The PDK used here is IHP SG13G2 with a modified .lib file: the timing, capacitance and power values were changed, while the .lef, .gds and wire RC files are unchanged. All results below are for the modified .lib, and differ from what the original PDK gives.

==> src/rtl/ysyx_23060229_lsu.sv <==
// Load/store unit: accepts one memory operation at a time from execute,
// runs it on a single-outstanding request/response bus, and returns a
// lane-extracted, extended load result (or error) to writeback.
//
// state  | meaning
// -------+-----------------------------------------------------------
// S_IDLE | ready for a new operation
// S_REQ  | memory request presented, waiting for m_req_ready
// S_WAIT | request accepted, waiting for the m_rsp_valid pulse
// S_RESP | result presented, waiting for rsp_ready
module ysyx_23060229_lsu #(
  parameter int ADDR_W = 32,
  parameter int DATA_W = 32
) (
  input  logic                clk,
  input  logic                rst,
  input  logic                req_valid,
  output logic                req_ready,
  input  logic                mem_ren,
  input  logic                mem_wen,
  input  logic [7:0]          mem_wmask,
  input  logic [2:0]          ld_funct3,
  input  logic [ADDR_W-1:0]   addr,
  input  logic [DATA_W-1:0]   wdata,
  output logic                rsp_valid,
  input  logic                rsp_ready,
  output logic [DATA_W-1:0]   rdata,
  output logic                err,
  output logic                m_req_valid,
  input  logic                m_req_ready,
  output logic                m_we,
  output logic [ADDR_W-1:0]   m_addr,
  output logic [DATA_W-1:0]   m_wdata,
  output logic [DATA_W/8-1:0] m_wstrb,
  input  logic                m_rsp_valid,
  input  logic [DATA_W-1:0]   m_rdata,
  input  logic                m_rsp_err
);

  typedef enum logic [1:0] {S_IDLE, S_REQ, S_WAIT, S_RESP} state_t;

  state_t                state_q, state_d;
  logic                  req_ready_q, req_ready_d;
  logic                  rsp_valid_q, rsp_valid_d;
  logic [DATA_W-1:0]     rdata_q, rdata_d;
  logic                  err_q, err_d;
  logic                  m_req_valid_q, m_req_valid_d;
  logic                  m_we_q, m_we_d;
  logic [ADDR_W-1:0]     m_addr_q, m_addr_d;
  logic [DATA_W-1:0]     m_wdata_q, m_wdata_d;
  logic [DATA_W/8-1:0]   m_wstrb_q, m_wstrb_d;
  logic [1:0]            lane_q, lane_d;
  logic [2:0]            funct3_q, funct3_d;
  logic                  load_q, load_d;

  logic                  is_load, is_store, bad_op, misaligned;
  logic [DATA_W/8-1:0]   strb_base;
  logic [DATA_W-1:0]     shifted, ld_val;

  // Classify the offered operation; a load wins when both enables are set.
  always_comb begin
    is_load    = mem_ren;
    is_store   = mem_wen & ~mem_ren;
    bad_op     = 1'b0;
    misaligned = 1'b0;
    strb_base  = '0;
    if (is_load) begin
      case (ld_funct3)
        3'b000, 3'b100: misaligned = 1'b0;
        3'b001, 3'b101: misaligned = addr[0];
        3'b010:         misaligned = |addr[1:0];
        default:        bad_op = 1'b1;
      endcase
    end else if (is_store) begin
      case (mem_wmask)
        8'h01: strb_base = 4'b0001;
        8'h03: begin strb_base = 4'b0011; misaligned = addr[0];     end
        8'h0F: begin strb_base = 4'b1111; misaligned = |addr[1:0];  end
        default: bad_op = 1'b1;
      endcase
    end
  end

  // Pull the addressed lane down to bit 0 and extend it by load width.
  always_comb begin
    shifted = m_rdata >> {lane_q, 3'b000};
    case (funct3_q)
      3'b000:  ld_val = {{24{shifted[7]}}, shifted[7:0]};
      3'b001:  ld_val = {{16{shifted[15]}}, shifted[15:0]};
      3'b100:  ld_val = {24'b0, shifted[7:0]};
      3'b101:  ld_val = {16'b0, shifted[15:0]};
      default: ld_val = shifted;
    endcase
  end

  // Next-state and next-output logic for the operation sequencer.
  always_comb begin
    state_d       = state_q;
    rsp_valid_d   = rsp_valid_q;
    rdata_d       = rdata_q;
    err_d         = err_q;
    m_req_valid_d = m_req_valid_q;
    m_we_d        = m_we_q;
    m_addr_d      = m_addr_q;
    m_wdata_d     = m_wdata_q;
    m_wstrb_d     = m_wstrb_q;
    lane_d        = lane_q;
    funct3_d      = funct3_q;
    load_d        = load_q;
    case (state_q)
      S_IDLE: begin
        if (req_valid && req_ready_q) begin
          lane_d   = addr[1:0];
          funct3_d = ld_funct3;
          load_d   = is_load;
          if (bad_op || misaligned) begin
            state_d     = S_RESP;
            rsp_valid_d = 1'b1;
            err_d       = 1'b1;
            rdata_d     = '0;
          end else if (!is_load && !is_store) begin
            state_d     = S_RESP;
            rsp_valid_d = 1'b1;
            err_d       = 1'b0;
            rdata_d     = '0;
          end else begin
            state_d       = S_REQ;
            m_req_valid_d = 1'b1;
            m_we_d        = is_store;
            m_addr_d      = {addr[ADDR_W-1:2], 2'b00};
            m_wdata_d     = is_store ? (wdata << {addr[1:0], 3'b000}) : '0;
            m_wstrb_d     = strb_base << addr[1:0];
          end
        end
      end
      S_REQ: begin
        if (m_req_ready) begin
          state_d       = S_WAIT;
          m_req_valid_d = 1'b0;
        end
      end
      S_WAIT: begin
        if (m_rsp_valid) begin
          state_d     = S_RESP;
          rsp_valid_d = 1'b1;
          err_d       = m_rsp_err;
          rdata_d     = (m_rsp_err || !load_q) ? '0 : ld_val;
        end
      end
      S_RESP: begin
        if (rsp_ready) begin
          state_d     = S_IDLE;
          rsp_valid_d = 1'b0;
        end
      end
      default: state_d = S_IDLE;
    endcase
    req_ready_d = (state_d == S_IDLE);
  end

  // State and registered outputs; reset clears everything including req_ready.
  always_ff @(posedge clk or negedge rst) begin
    if (!rst) begin
      state_q       <= S_IDLE;
      req_ready_q   <= 1'b0;
      rsp_valid_q   <= 1'b0;
      rdata_q       <= '0;
      err_q         <= 1'b0;
      m_req_valid_q <= 1'b0;
      m_we_q        <= 1'b0;
      m_addr_q      <= '0;
      m_wdata_q     <= '0;
      m_wstrb_q     <= '0;
      lane_q        <= '0;
      funct3_q      <= '0;
      load_q        <= 1'b0;
    end else begin
      state_q       <= state_d;
      req_ready_q   <= req_ready_d;
      rsp_valid_q   <= rsp_valid_d;
      rdata_q       <= rdata_d;
      err_q         <= err_d;
      m_req_valid_q <= m_req_valid_d;
      m_we_q        <= m_we_d;
      m_addr_q      <= m_addr_d;
      m_wdata_q     <= m_wdata_d;
      m_wstrb_q     <= m_wstrb_d;
      lane_q        <= lane_d;
      funct3_q      <= funct3_d;
      load_q        <= load_d;
    end
  end

  assign req_ready   = req_ready_q;
  assign rsp_valid   = rsp_valid_q;
  assign rdata       = rdata_q;
  assign err         = err_q;
  assign m_req_valid = m_req_valid_q;
  assign m_we        = m_we_q;
  assign m_addr      = m_addr_q;
  assign m_wdata     = m_wdata_q;
  assign m_wstrb     = m_wstrb_q;

endmodule
==> config.mk <==
export PLATFORM = ihp-sg13g2
export DESIGN_NAME = ysyx_23060229_lsu
export DESIGN_NICKNAME = d
export VERILOG_FILES = /design/src/rtl/ysyx_23060229_lsu.sv
export SDC_FILE = /design/constraint.sdc
export NUM_CORES = 1
export LEC_CHECK = 0
export BUFFER_PORTS_ARGS = -buffer_cell sg13g2_buf_4
export CAP_MARGIN = 20
export CORE_MARGIN = 20
export CORE_UTILIZATION = 45
export CTS_BUF_LIST = sg13g2_buf_2
export CTS_CLUSTER_DIAMETER = 200
export DETAILED_ROUTE_END_ITERATION = 8
export LIB_FILES = /design/modified/sg13g2_stdcell_typ_1p20V_25C.lib
export PLACE_DENSITY = 0.83
export SYNTH_ARGS = -nofsm -noshare
export SYNTH_HDL_FRONTEND = slang
export SYNTH_SLANG_ARGS = --single-unit
==> constraint.sdc <==
create_clock -name clk -period 3 [get_ports clk]
set_clock_uncertainty 0.1 [all_clocks]
set_input_delay 0.6 -clock clk [delete_from_list [all_inputs] [get_ports clk]]
set_output_delay 0.6 -clock clk [all_outputs]
set_load 0.03 [all_outputs]
==> ihp-sg13g2_excerpts/config.mk <==
# Some lines of ihp-sg13g2/config.mk
# The design's config.mk overrides what is set with ?=.
export DONT_USE_CELLS += \
sg13g2_lgcp_1 \
sg13g2_sighold \
sg13g2_slgcp_1 \
sg13g2_dfrbp_2
export IO_PLACER_V ?= Metal2
export IO_PLACER_H ?= Metal3
export CORE_MARGIN ?= 17.5
export PLACE_DENSITY ?= 0.65
export MIN_ROUTING_LAYER    ?= Metal2
export MAX_ROUTING_LAYER    ?= Metal5
==> ihp-sg13g2_excerpts/tech.lef <==
# Some lines of ihp-sg13g2/lef/sg13g2_tech.lef
LAYER Metal2
  TYPE ROUTING ;
  DIRECTION VERTICAL ;
  PITCH 0.48 ;
  WIDTH 0.20 ;
END Metal2
LAYER Metal3
  TYPE ROUTING ;
  DIRECTION HORIZONTAL ;
  PITCH 0.42 ;
  WIDTH 0.20 ;
END Metal3
LAYER Metal4
  TYPE ROUTING ;
  DIRECTION VERTICAL ;
  PITCH 0.48 ;
  WIDTH 0.20 ;
END Metal4
LAYER Metal5
  TYPE ROUTING ;
  DIRECTION HORIZONTAL ;
  PITCH 0.42 ;
  WIDTH 0.20 ;
END Metal5
# Some lines of ihp-sg13g2/lef/sg13g2_stdcell.lef
SITE CoreSite
  CLASS CORE ;
  SIZE 0.48 BY 3.78 ;
END CoreSite
==> ihp-sg13g2_excerpts/setRC.tcl <==
# Some lines of ihp-sg13g2/setRC.tcl
# kohm/um and pF/um, for estimates until the routed wires are extracted.
set_layer_rc -layer Metal2 -resistance 2.53519E-03 -capacitance 1.69121E-04
set_layer_rc -layer Metal3 -resistance 1.54329E-03 -capacitance 1.82832E-04
set_layer_rc -layer Metal4 -resistance 6.31424E-04 -capacitance 1.66454E-04
set_layer_rc -layer Metal5 -resistance 6.84051E-04 -capacitance 8.57431E-05
set_wire_rc -signal -resistance 2.07259E-03 -capacitance 1.73072E-04
set_wire_rc -clock -resistance 2.48603E-03 -capacitance 1.44812E-04
==> ihp-sg13g2_excerpts/modified/cells.lib <==
/* modified .lib (not the original values) */
/* Excerpt of the modified library that the flow read. It holds, for a selection of cell families,
   the type with the most total area after synthesis of the first run. It also covers part of the
   worst setup path after layout of the first run. Some of that path's arcs have their delay table,
   with only the index points near the path's slews and loads. Of an arc's conditions, only those
   that set its delay on the path are kept. The other tables are samples, cut to their first index
   points. Everything else is left out. */
/* /design/modified/sg13g2_stdcell_typ_1p20V_25C.lib (modified) */
library (sg13g2_stdcell_typ_1p20V_25C) {
  delay_model : table_lookup;
  capacitive_load_unit (1,pf);
  leakage_power_unit : "1pW";
  time_unit : "1ns";
  voltage_unit : "1V";
  input_threshold_pct_fall : 50;
  input_threshold_pct_rise : 50;
  nom_voltage : 1.2;
  output_threshold_pct_fall : 50;
  output_threshold_pct_rise : 50;
  slew_lower_threshold_pct_fall : 20;
  slew_lower_threshold_pct_rise : 20;
  slew_upper_threshold_pct_fall : 80;
  slew_upper_threshold_pct_rise : 80;
  power_lut_template (POWER_7x7ds1) {
    variable_1 : input_transition_time;
    variable_2 : total_output_net_capacitance;
  }
  lu_table_template (TIMING_DELAY_7x7ds1) {
    variable_1 : input_net_transition;
    variable_2 : total_output_net_capacitance;
  }
  power_lut_template (passive_POWER_7x1ds1) {
    variable_1 : input_transition_time;
  }
  cell (sg13g2_a21o_1) {
    area : 12.7008;
    cell_leakage_power : 240.61;
    pin (X) {
      direction : "output";
      function : "((A1*A2)+B1)";
      internal_power () {
        related_pin : "B1";
        rise_power (POWER_7x7ds1) {
          index_1 ("0.0186, 0.0966, 0.174");
          index_2 ("0.001, 0.0234, 0.039");
          values ( \
            "0.00908898, 0.00969415, 0.00969623", \
            "0.00857121, 0.00908482, 0.00927982", \
            "0.00858151, 0.00892356, 0.00894613" \
          );
        }
      }
    }
    pin (A1) {
      direction : "input";
      capacitance : 0.00266323;
    }
    pin (A2) {
      direction : "input";
      capacitance : 0.00275119;
    }
    pin (B1) {
      direction : "input";
      capacitance : 0.002579;
    }
  }
  cell (sg13g2_a22oi_1) {
    area : 10.8486;
    pin (Y) {
      direction : "output";
      function : "!((A1*A2)+(B1*B2))";
      timing () {
        related_pin : "A1";
        timing_sense : negative_unate;
        timing_type : combinational;
        when : "(A2 * B1)";
        cell_fall (TIMING_DELAY_7x7ds1) {
          index_1 ("0.0186, 0.0966, 0.174");
          index_2 ("0.001, 0.0234");
          values ( \
            "0.0258035, 0.0810086", \
            "0.04413, 0.105391", \
            "0.0559507, 0.127089" \
          );
        }
      }
    }
    pin (A1) {
      direction : "input";
      capacitance : 0.00304154;
    }
    pin (A2) {
      direction : "input";
      capacitance : 0.00303378;
    }
    pin (B1) {
      direction : "input";
      capacitance : 0.00297711;
    }
    pin (B2) {
      direction : "input";
      capacitance : 0.00295508;
    }
  }
  cell (sg13g2_and2_1) {
    area : 9.072;
    cell_leakage_power : 211.919;
    pin (X) {
      direction : "output";
      function : "(A*B)";
      timing () {
        related_pin : "A";
        timing_sense : positive_unate;
        timing_type : combinational;
        cell_rise (TIMING_DELAY_7x7ds1) {
          index_1 ("0.0966, 0.174");
          index_2 ("0.001, 0.0234, 0.039, 0.0648");
          values ( \
            "0.0640167, 0.109359, 0.137717, 0.184378", \
            "0.0777472, 0.123627, 0.152131, 0.198797" \
          );
        }
      }
    }
    pin (A) {
      direction : "input";
      capacitance : 0.0020849;
    }
    pin (B) {
      direction : "input";
      capacitance : 0.00207962;
    }
  }
  cell (sg13g2_buf_1) {
    area : 7.2576;
    cell_leakage_power : 162.166;
    pin (X) {
      direction : "output";
      function : "A";
    }
    pin (A) {
      direction : "input";
      capacitance : 0.00203705;
    }
  }
  cell (sg13g2_buf_4) {
    area : 14.5152;
    pin (X) {
      direction : "output";
      function : "A";
      timing () {
        related_pin : "A";
        timing_sense : positive_unate;
        timing_type : combinational;
        cell_fall (TIMING_DELAY_7x7ds1) {
          index_1 ("0.0186, 0.0966, 0.174");
          index_2 ("0.001, 0.0936");
          values ( \
            "0.0380912, 0.0772541", \
            "0.0609055, 0.100684", \
            "0.0759602, 0.117011" \
          );
        }
      }
    }
    pin (A) {
      direction : "input";
      capacitance : 0.00333193;
    }
  }
  cell (sg13g2_dfrbpq_1) {
    area : 48.9888;
    cell_leakage_power : 592.199;
    pin (Q) {
      direction : "output";
      function : "IQ";
      timing () {
        related_pin : "CLK";
        timing_sense : non_unate;
        timing_type : rising_edge;
        cell_rise (TIMING_DELAY_7x7ds1) {
          index_1 ("0.0186, 0.0966");
          index_2 ("0.001, 0.0234");
          values ( \
            "0.143807, 0.203832", \
            "0.178372, 0.238926" \
          );
        }
      }
    }
    pin (CLK) {
      direction : "input";
      capacitance : 0.00299125;
      internal_power () {
        rise_power (passive_POWER_7x1ds1) {
          index_1 ("0.0186, 0.0966, 0.174");
          values ( \
            "0.0180063, 0.0173766, 0.0174196" \
          );
        }
      }
    }
    pin (D) {
      direction : "input";
      capacitance : 0.00153319;
    }
    pin (RESET_B) {
      direction : "input";
      capacitance : 0.00549359;
    }
    ff (IQ,IQN) {
      clear : "RESET_B'";
      clocked_on : "CLK";
      next_state : "D";
    }
  }
  cell (sg13g2_inv_1) {
    area : 5.4432;
    cell_leakage_power : 137.977;
    pin (Y) {
      direction : "output";
      function : "!(A)";
      timing () {
        related_pin : "A";
        timing_sense : negative_unate;
        timing_type : combinational;
        cell_rise (TIMING_DELAY_7x7ds1) {
          index_1 ("0.0186, 0.0966");
          index_2 ("0.001, 0.0234");
          values ( \
            "0.0121332, 0.0500892", \
            "0.0235017, 0.0751536" \
          );
        }
      }
    }
    pin (A) {
      direction : "input";
      capacitance : 0.00243733;
    }
  }
  cell (sg13g2_mux2_1) {
    area : 18.144;
    cell_leakage_power : 559.19;
    pin (X) {
      direction : "output";
      function : "(!S*A0)+(S*A1)";
      timing () {
        related_pin : "S";
        timing_sense : negative_unate;
        timing_type : combinational;
        when : "(A0 * !A1)";
        cell_fall (TIMING_DELAY_7x7ds1) {
          index_1 ("0.0186, 0.0966, 0.174");
          index_2 ("0.001, 0.0234");
          values ( \
            "0.098411, 0.145326", \
            "0.122114, 0.168978", \
            "0.137219, 0.183999" \
          );
        }
      }
      internal_power () {
        related_pin : "S";
        rise_power (POWER_7x7ds1) {
          index_1 ("0.0186, 0.0966");
          index_2 ("0.001, 0.0234");
          values ( \
            "0.0115275, 0.0120109", \
            "0.0114115, 0.0118703" \
          );
        }
      }
    }
    pin (A0) {
      direction : "input";
      capacitance : 0.00266933;
    }
    pin (A1) {
      direction : "input";
      capacitance : 0.00276923;
    }
    pin (S) {
      direction : "input";
      capacitance : 0.0048483;
    }
  }
  cell (sg13g2_nand3_1) {
    area : 9.072;
    cell_leakage_power : 109.853;
    pin (Y) {
      direction : "output";
      function : "!(A*B*C)";
      timing () {
        related_pin : "A";
        timing_sense : negative_unate;
        timing_type : combinational;
        cell_rise (TIMING_DELAY_7x7ds1) {
          index_1 ("0.0186, 0.0966");
          index_2 ("0.001, 0.0234");
          values ( \
            "0.0230567, 0.0804485", \
            "0.0443648, 0.119131" \
          );
        }
      }
    }
    pin (A) {
      direction : "input";
      capacitance : 0.00270698;
    }
    pin (B) {
      direction : "input";
      capacitance : 0.00282892;
    }
    pin (C) {
      direction : "input";
      capacitance : 0.00280042;
    }
  }
  cell (sg13g2_nor2_1) {
    area : 7.2576;
    cell_leakage_power : 103.654;
    pin (Y) {
      direction : "output";
      function : "!(A+B)";
      timing () {
        related_pin : "B";
        timing_sense : negative_unate;
        timing_type : combinational;
        cell_rise (TIMING_DELAY_7x7ds1) {
          index_1 ("0.0186, 0.0966");
          index_2 ("0.001, 0.0234");
          values ( \
            "0.0322538, 0.152774", \
            "0.0530697, 0.184901" \
          );
        }
      }
    }
    pin (A) {
      direction : "input";
      capacitance : 0.00367922;
    }
    pin (B) {
      direction : "input";
      capacitance : 0.00353206;
    }
  }
  cell (sg13g2_o21ai_1) {
    area : 9.072;
    cell_leakage_power : 179.829;
    pin (Y) {
      direction : "output";
      function : "!((A1+A2)*B1)";
      timing () {
        related_pin : "A1";
        timing_sense : negative_unate;
        timing_type : combinational;
        cell_rise (TIMING_DELAY_7x7ds1) {
          index_1 ("0.0186, 0.0966, 0.174");
          index_2 ("0.0234, 0.039");
          values ( \
            "0.11405, 0.168802", \
            "0.130576, 0.185473", \
            "0.14472, 0.199817" \
          );
        }
      }
    }
    pin (A1) {
      direction : "input";
      capacitance : 0.00323669;
    }
    pin (A2) {
      direction : "input";
      capacitance : 0.00320698;
    }
    pin (B1) {
      direction : "input";
      capacitance : 0.00308124;
    }
  }
  cell (sg13g2_or2_1) {
    area : 9.072;
    cell_leakage_power : 255.067;
    pin (X) {
      direction : "output";
      function : "(A+B)";
      timing () {
        related_pin : "A";
        timing_sense : positive_unate;
        timing_type : combinational;
        cell_rise (TIMING_DELAY_7x7ds1) {
          index_1 ("0.0186, 0.0966");
          index_2 ("0.001, 0.0234");
          values ( \
            "0.0450934, 0.0978728", \
            "0.0748243, 0.128022" \
          );
        }
      }
    }
    pin (A) {
      direction : "input";
      capacitance : 0.00227125;
    }
    pin (B) {
      direction : "input";
      capacitance : 0.00211335;
    }
  }
  cell (sg13g2_tielo) {
    area : 7.2576;
    cell_leakage_power : 94.2922;
    pin (L_LO) {
      direction : "output";
      function : "0";
    }
  }
}
(results with the modified .lib)
Use of the excerpt's cells after synthesis of the first run

Cells by type:

| cell type                     | count | area of all instances (um2) |
|---|---|---|
| dfrbpq_1                      | 111   | 5437.8 |
| mux2_1                        | 106   | 1923.3 |
| a21o_1                        | 29    | 368.3 |
| o21ai_1                       | 38    | 344.7 |
| nand3_1                       | 31    | 281.2 |
| inv_1                         | 39    | 212.3 |
| nor2_1                        | 27    | 196.0 |
| buf_1                         | 21    | 152.4 |
| a22oi_1                       | 14    | 151.9 |
| buf_4                         | 7     | 101.6 |
| or2_1                         | 11    | 99.8 |
| and2_1                        | 6     | 54.4 |
| tielo                         | 1     | 7.3 |
| types not in the excerpt (21) | 111   | 1288.2 |
| total                         | 552   | 10619.2 |

Cell delays on the worst setup path of the routed design of the first run

Extracted parasitics: loads include the wires, and delays are computed at the effective capacitance, not at the whole load.

Path type: in2reg
Input arrival: 0.6000 ns

Arc by arc:

| cell type | arc     | edge in and out | wire delay to the input (ns) | input transition (ns) | fanout | output load (pF) | cell delay (ns) |
|---|---|---|---|---|---|---|---|
| buf_4     | A -> X  | fall -> fall    | 0.0001                       | 0.0002                | 7      | 0.0317           | 0.0454 |
| buf_1     | A -> X  | fall -> fall    | 0.0003                       | 0.0227                | 7      | 0.0444           | 0.0952 |
| nor2_1    | B -> Y  | fall -> rise    | 0.0006                       | 0.0866                | 2      | 0.0103           | 0.1046 |
| a22oi_1   | A1 -> Y | rise -> fall    | 0.0000                       | 0.0986                | 4      | 0.0217           | 0.1010 |
| o21ai_1   | A1 -> Y | fall -> rise    | 0.0003                       | 0.0877                | 7      | 0.0304           | 0.1530 |
| and2_1    | A -> X  | rise -> rise    | 0.0002                       | 0.1645                | 7      | 0.0388           | 0.1495 |
| buf_1     | A -> X  | rise -> rise    | 0.0009                       | 0.1071                | 8      | 0.0312           | 0.1060 |
| buf_1     | A -> X  | rise -> rise    | 0.0004                       | 0.0813                | 8      | 0.0482           | 0.1286 |
| buf_1     | A -> X  | rise -> rise    | 0.0004                       | 0.1228                | 8      | 0.0455           | 0.1328 |
| mux2_1    | S -> X  | rise -> fall    | 0.0004                       | 0.1161                | 1      | 0.0041           | 0.1324 |

Data arrival time: 1.7521 ns
Required time: 2.9990 ns
Path slack: 1.2470 ns

(results with the modified .lib)
==> results.cfg, run 1 <==
[floorplanning]
core_mm2 = 0.0226
io_pins = 221
die-area_mm2 = 0.0375
rows = 39
nWellTaps = 0
die_w_um = 194
die_y_um = 194
initial_core_util = 0.470

[clock_tree]
clk_pin_slew_ps = 50
htree_num_levels = 4
clock_latency_ps = 200
cts_setup_buffers = 0
cts_resized = 0
ctsHoldBuffers = 0
cts_tree = done
cts_buffer_depth = 2
clockRootBuffer = buf_2
cts_buffers = 17
cts_sinks = 111

[yosys]
synth_comb_area_leader = multiplexers
synth_top_cell_by_area = dfrbpq_1
syn_area_mm2 = 0.0106
synth-simple-area-share = 0.139
synth-seq-cells = 111
ys_seq_area_frac = 0.512
synth.avg_cell_area_um2 = 19.2
syn_inst = 552
synthTopCellsByArea = dfrbpq_1 51%, mux2_1 18%, a21o_1 3.5%, o21ai_1 3.2%, nand3_1 2.6%
synth-xor-area-share = 0
synth.distinct_cells = 34
synth_top_area_share = 0.512
yosysWarnings = 1
synth_compound_area_frac = 0.0975
synthMuxAreaShare = 0.194
synth_ff_type = dfrbpq_1

[global_routing]
overflow = 0
grtUsageTotal = 0.0908
grt_pass1_wl_um = 37800
top_usage_layer = Metal2
grt.metal2_usage = 0.220
antenna_found_initial = 0
grt_start_max_net_pins = 17
grt_use_metal4 = 0.000360
grt_pass1_vias = 5121
use_metal3 = 0.150

[sta]
setup_ws_ps = 1250
fmax_mhz = 570
holdWs_ps = 136
rsz0062_at_grt = no
slew_violations = 0
max_slew_margin = 0.864
period_share = 0.584
period_minus_slack_ps = 1750
setup_viol = 0
tightest_slew_ps = 341
hold_viol = 0
drv_fanout = 1
tns_ps = 0

[routing]
antenna_left = 0
vias = 4901
drt-pass1-iter-count = 4
drt_wl_total_um = 25900
wl_per_cell_um = 32.0
first_iter_violations = 287
viasPerCell = 6.07
drc = 0

[pwr]
p_per_area_mw_per_mm2 = 515
vdd_drop_max_uv = 3810
finalPower_mw = 7.20
leakage_nw = 1030

[setup_path]
crit_fanout = 8
worstPathArrival_ps = 1750
reg2reg_depth = 8
cp.required_ps = 3000
worstPathCellList = buf_4 > buf_1 > nor2_1 > a22oi_1 > o21ai_1 > and2_1 > buf_1 > buf_1 > buf_1 > mux2_1
path_depth = 10
crit_path_top_delay_cell = o21ai_1
path_class = in2reg
crit_top_cell = buf_1
critPathCaptureType = flop
critPathMaxStageDelay_ps = 150
r2r_slack_ps = 1490
path_delay_family = buffers and inverters
cp_num_buf_inv = 5
cp-start-kind = primary input

[placed_design]
gp_congestion = 0.621
place_ws_ps = 1030
dp_hpwl_um = 22100
io_buffers = 218

[min_path]
hold_class = reg2reg
hold_path_depth = 2

[run_status]
status = complete, but fails checks
failed_checks = fanout limit

[layout]
area_growth_pct = 31.5
layout.nets = 924
drive_gt1_frac = 0.312
layout_common_cells = 218 x buf_4, 111 x dfrbpq_1, 106 x mux2_1
layout_commonest_cell = buf_4
diodes = 0

[job]
maxCapViolations = 0
through the flow:
| stage | instances | util | area [µm²] |
|---|---|---|---|
| after CTS | 807 | 0.619 | 14000 |
| after global placement | 789 | 0.612 | 13800 |
| after detailed placement | 789 | 0.612 | 13800 |
| final | 807 | 0.619 | 14000 |
| after floorplan | 553 | - | 10600 |
| after global routing | 807 | 0.619 | 14000 |
path summary, 6_finish.rpt:
check	start	end
max	addr[1]	m_addr[3]
min	rsp_valid	rsp_valid
max reg2reg	state_q[0]	m_addr[3]
min reg2reg	rsp_valid	rsp_valid
max in group asynchronous	rst	m_wdata[23]
min in group asynchronous	rst	m_addr[2]
where the power goes:
group | switching [mW] | internal (mW)
Clock | 0.302 | 0.127
Sequential | 0.216 | 4.36
Combinational | 0.986 | 1.20
Total | 1.50 | 5.69
cells in the mapped netlist, types with 10 or more instances:
| cell type | count |
|---|---|
| a21o_1 | 29 |
| a22oi_1 | 14 |
| buf_1 | 21 |
| dfrbpq_1 | 111 |
| inv_1 | 39 |
| mux2_1 | 106 |
| nand2_1 | 20 |
| nand2b_1 | 11 |
| nand3_1 | 31 |
| nor2_1 | 27 |
| nor2b_1 | 12 |
| nor3_1 | 10 |
| o21ai_1 | 38 |
| or2_1 | 11 |
flip-flops by register name (all words and copies together), names as in the netlist:
name and flops:
rsp_valid 1, m_we 1, m_req_valid 1, state_q 2, err 1, funct3_q 3
m_wstrb 4, load_q 1, rdata 32, req_ready 1, m_wdata 32, m_addr 30
lane_q 2
logic make-up after synthesis:
family          Yosys count
buf+inv                  78
flops                   111
simple gates            157
mux                     110
compound gates           95
other cells               1
per-layer routing:
layer | vias up | routed length (µm) | share of wire
Metal5 | - | 0 | 0
Metal1 | 2535 | - | -
Metal4 | 0 | 491 | 0.019
Metal2 | 2264 | 13400 | 0.52
Metal3 | 102 | 12000 | 0.46
worst min-delay path: cells and delay by family, from the launching register on:
kind            cells  cell delay (ps)
flops               1              170
compound gates      1               20
buf+inv             1               20
cell type report:
| type | instances | area [µm²] |
|---|---|---|
| clock buffers | 17 | 154 |
| clock inverters | 1 | 5.44 |
| fillers | 1118 | 8610 |
| inverters | 39 | 212 |
| multi-input cells | 362 | 4570 |
| flip-flops and latches | 111 | 5440 |
| tie cells | 2 | 14.5 |
| repair buffers | 275 | 3580 |
No activity file was read; power rests on OpenSTA's default activity.
==> run 2, diff against run 1 <==
--- a/config.mk
+++ b/config.mk
@@ -13,7 +13,7 @@
 export CTS_CLUSTER_DIAMETER = 200
 export DETAILED_ROUTE_END_ITERATION = 8
 export LIB_FILES = /design/modified/sg13g2_stdcell_typ_1p20V_25C.lib
-export PLACE_DENSITY = 0.83
+export PLACE_DENSITY = 0.86
 export SYNTH_ARGS = -nofsm -noshare
 export SYNTH_HDL_FRONTEND = slang
 export SYNTH_SLANG_ARGS = --single-unit
==> constraint.sdc (replaced) <==
create_clock -name clk -period 1.5 [get_ports clk]
set_clock_uncertainty 0.1 [all_clocks]
set_input_delay 0.3 -clock clk [delete_from_list [all_inputs] [get_ports clk]]
set_output_delay 0.3 -clock clk [all_outputs]
set_load 0.03 [all_outputs]
(results with the modified .lib)
==> run 2 against run 1 <==
The flow still finishes with violations (fanout limit). Via count grew 4.0%. First-iteration DRC count rose by 18%. Non-clock buffer count up 15. Wire length up 5.4%. Cell area grew 0.80%. Sequential cell count unchanged. Combinational power up 100%.
==> results.cfg, run 2 (same netlist as run 1, synthesis figures left out) <==
[run_status]
status = complete, but fails checks
failed_checks = fanout limit

[setup_path]
worstPathArrival_ps = 1260
path_class = reg2reg
critPathCaptureType = flop
crit_fanout = 8
r2r_slack_ps = 230
cp.required_ps = 1490
cp-start-kind = flop

[sta]
setup_viol = 0
hold_viol = 0
drv_fanout = 1
period_share = 0.845
rsz0062_at_grt = no
fmax_mhz = 789
slew_violations = 0
tightest_slew_ps = 295
max_slew_margin = 0.882
period_minus_slack_ps = 1270
tns_ps = 0

[routing]
drt-pass1-iter-count = 4
antenna_left = 0
first_iter_violations = 340
wl_per_cell_um = 33.1
viasPerCell = 6.20
drc = 0
vias = 5099
drt_wl_total_um = 27200

[global_routing]
overflow = 0
antenna_found_initial = 0
grt_start_max_net_pins = 17
grtUsageTotal = 0.0954
grt_pass1_wl_um = 39900
grt_pass1_vias = 5309

[job]
maxCapViolations = 0

[layout]
layout_commonest_cell = buf_4
area_growth_pct = 32.6
fin_util = 0.624
drive_gt1_frac = 0.309
fillers = 1090
layout.nets = 939
layout_common_cells = 218 x buf_4, 111 x dfrbpq_1, 106 x mux2_1
diodes = 0

[clock_tree]
ctsHoldBuffers = 0
cts_buffers = 17
cts_sinks = 111
clockRootBuffer = buf_2
cts_tree = done
cts_setup_buffers = 0
htree_num_levels = 4
clk_pin_slew_ps = 60
clock_latency_ps = 200
cts_resized = 0
cts_buffer_depth = 2

[floorplanning]
die-area_mm2 = 0.0375
nWellTaps = 0
io_pins = 221
die_w_um = 194
initial_core_util = 0.470
die_y_um = 194
rows = 39
core_mm2 = 0.0226

[pwr]
p_per_area_mw_per_mm2 = 1030
finalPower_mw = 14.5
leakage_nw = 1020
vdd_drop_max_uv = 14000

[min_path]
hold_class = in2reg

[placed_design]
dp_hpwl_um = 23200
gp_congestion = 0.620
io_buffers = 218
-- run 2: worst paths after layout --
check | from | endpoint | cells past startpoint
max in group asynchronous | rst | rdata[7] | 3
hold / removal | wdata[5] | m_wdata[5] | 3
min in group asynchronous | rst | m_wdata[10] | 1
setup reg to reg | state_q[1] | rdata[24] | 6
hold reg to reg | rsp_valid | rsp_valid | 2
setup / recovery | state_q[1] | rdata[24] | 6
-- run 2: critical path: stages (launching register included) --
cell and delay, ps:
dfrbpq_1 220, nor2b_2 150, nand3_1 140, nor4_2 300, buf_1 120, a21o_1 60, mux2_1 60
-- run 2: stage by stage --
step | area, µm² | hold WS (ps) | worst slack, ps | std cells
2_1_floorplan | 10600 | 128 | 290 | 553
3_3_place_gp | 13900 | 123 | 162 | 803
3_5_place_dp | 13900 | 124 | 99.8 | 804
4_1_cts | 14100 | 88.1 | 235 | 822
5_1_grt | 14100 | 70.5 | 139 | 822
6_report | 14100 | 105 | 232 | 822
-- run 2: area by class of cell --
type | instances | area, µm² | share of cell area
multi-input cells | 362 | 4570 | 0.324
tie cells | 2 | 14.5 | 0.00103
inverters | 39 | 212 | 0.0151
clock buffers | 17 | 154 | 0.0110
clock inverters | 1 | 5.44 | 0.000387
flip-flops and latches | 111 | 5440 | 0.386
repair buffers | 290 | 3690 | 0.262
-- run 2: power by group --
group          internal, mW  switching (mW)
clock network         0.255           0.599
logic                  2.42            2.00
registers              8.73           0.476
-- run 2: layer usage --
metal   global-route usage  vias to the layer above  routed length, µm
Metal5                   0                        -                 21
Metal3               0.158                      122              12700
Metal4                   0                        4                489
Metal1                   -                     2571                  -
Metal2               0.232                     2402              14000
==> run 3, diff against run 2 <==
--- a/config.mk
+++ b/config.mk
@@ -13,7 +13,7 @@
 export CTS_CLUSTER_DIAMETER = 200
 export DETAILED_ROUTE_END_ITERATION = 8
 export LIB_FILES = /design/modified/sg13g2_stdcell_typ_1p20V_25C.lib
-export PLACE_DENSITY = 0.86
+export PLACE_DENSITY = 0.83
 export SYNTH_ARGS = -nofsm -noshare
 export SYNTH_HDL_FRONTEND = slang
 export SYNTH_SLANG_ARGS = --single-unit
==> constraint.sdc (replaced) <==
create_clock -name clk -period 1.2 [get_ports clk]
set_clock_uncertainty 0.1 [all_clocks]
set_input_delay 0.24 -clock clk [delete_from_list [all_inputs] [get_ports clk]]
set_output_delay 0.24 -clock clk [all_outputs]
set_load 0.03 [all_outputs]
(results with the modified .lib)
==> run 3 against run 2 <==
The run still ends with fanout limit unresolved. Setup slack worse by 140 ps. Clock-buffer cell count unchanged. Critical endpoint is now rdata[6]. Worst hold slack lost 53 ps. Critical path depth stayed put. Combinational power rose by 29%. Utilization rose by 0.94 points. Sequential cell count unchanged. Die area unchanged. Via count rose by 0.51%. Global-route usage about the same.
==> results.cfg, run 3 (same netlist as run 1, synthesis figures left out) <==
[run_status]
status = complete, but fails checks
failed_checks = fanout limit

[sta]
tightest_slew_ps = 233
setup_ws_ps = 90.0
holdWs_ps = 52.3
period_minus_slack_ps = 1110
rsz0062_at_grt = no
max_slew_margin = 0.907
period_share = 0.925
drv_fanout = 1
setup_viol = 0
hold_viol = 0
fmax_mhz = 901
tns_ps = 0
slew_violations = 0

[global_routing]
overflow = 0
grtUsageTotal = 0.0959
grt_start_max_net_pins = 17
grt_pass1_wl_um = 40000
grt_pass1_vias = 5388
antenna_found_initial = 0

[layout]
layout_common_cells = 226 x buf_4, 111 x dfrbpq_1, 106 x mux2_1
layout.nets = 955
fin_util = 0.633
final_area_mm2 = 0.0143
fillers = 1074
seq_area_mm2 = 0.00544
diodes = 0
multiInputGateArea_mm2 = 0.00457
layout_commonest_cell = buf_4
fin_cells = 838
area_growth_pct = 34.6
drive_gt1_frac = 0.326

[setup_path]
crit_top_cell = buf_1
r2r_slack_ps = 90
crit_path_top_delay_cell = dfrbpq_1
crit_fanout = 8
r2r_end = rdata[6]
critPathCaptureType = flop
worstPathCellList = nor2b_2 > nand3_1 > buf_1 > buf_1 > nor3_1 > mux2_1
cp.required_ps = 1180
cp-startpoint = state_q[0]
worstPathArrival_ps = 1090
critPathMaxStageDelay_ps = 220
cp-start-kind = flop
reg2reg_depth = 6
path_class = reg2reg
r2r_start = state_q[0]

[clock_tree]
clockRootBuffer = buf_2
clock_latency_ps = 190
cts_sinks = 111
cts_buffers = 17
ctsHoldBuffers = 0
cts_buffer_depth = 2
cts_setup_buffers = 0
clk_pin_slew_ps = 60
cts_resized = 0
htree_num_levels = 4
cts_tree = done

[routing]
antenna_left = 0
drt-pass1-iter-count = 4
viasPerCell = 6.12
drt_wl_total_um = 27400
vias = 5125
drc = 0
first_iter_violations = 338
wl_per_cell_um = 32.7

[pwr]
p_per_area_mw_per_mm2 = 1270
leakage_nw = 1010
vdd_drop_max_uv = 13900
finalPower_mw = 18.2

[floorplanning]
nWellTaps = 0
die_y_um = 194
rows = 39
initial_core_util = 0.470
die-area_mm2 = 0.0375
io_pins = 221
die_w_um = 194
core_mm2 = 0.0226

[job]
maxCapViolations = 0

[placed_design]
io_buffers = 218
dpl_cell_area_mm2 = 0.0141
placed_cells = 820
place_ws_ps = -41.3
dp_hpwl_um = 23500
gp_congestion = 0.611

[min_path]
worstHoldStart = wdata[5]
hold_path_depth = 3
holdPathEnd = m_wdata[5]
hold_class = in2reg
==> run 3: cell count changes in the layout (fill, tap and decap cells not counted), sizes merged <==
cell  before  now
buf      307  323
==> run 3: routing by layer <==
| layer | vias up | wire, µm | track usage |
|---|---|---|---|
| Metal4 | 0 | 992 | 0.00228 |
| Metal3 | 157 | 12600 | 0.155 |
| Metal5 | - | 0 | 0 |
| Metal2 | 2373 | 13800 | 0.234 |
| Metal1 | 2595 | - | - |
==> run 3: power breakdown <==
part           switching, mW  internal, mW
clock network          0.772         0.320
registers              0.549          10.9
logic                   2.55          3.12
total                   3.87          14.3
==> run 3: worst max path at each step <==
stage               cells after the start  slack (ps)     endpoint
global placement                        8          40     rdata[3]
detailed placement                      8         -40     rdata[6]
global route                            9          30  m_wdata[18]
CTS                                     8          50   m_wdata[2]
floorplan                               8          50     rdata[0]
finish                                  6          90     rdata[6]
==> run 3: worst max-delay path: cells and delay by family (launching register included) <==
kind	cells	cell delay, ps
AND/OR/NAND/NOR	3	410
flip-flops	1	220
multiplexers	1	100
buffers and inverters	2	180
==> run 3: final cells by class <==
cell class	count	share of cell area
Multi-Input combinational cell	362	0.320
Clock inverter	1	0.000381
Clock buffer	17	0.0108
Sequential cell	111	0.380
Timing Repair Buffer	306	0.273
Inverter	39	0.0149
Tie cell	2	0.00102
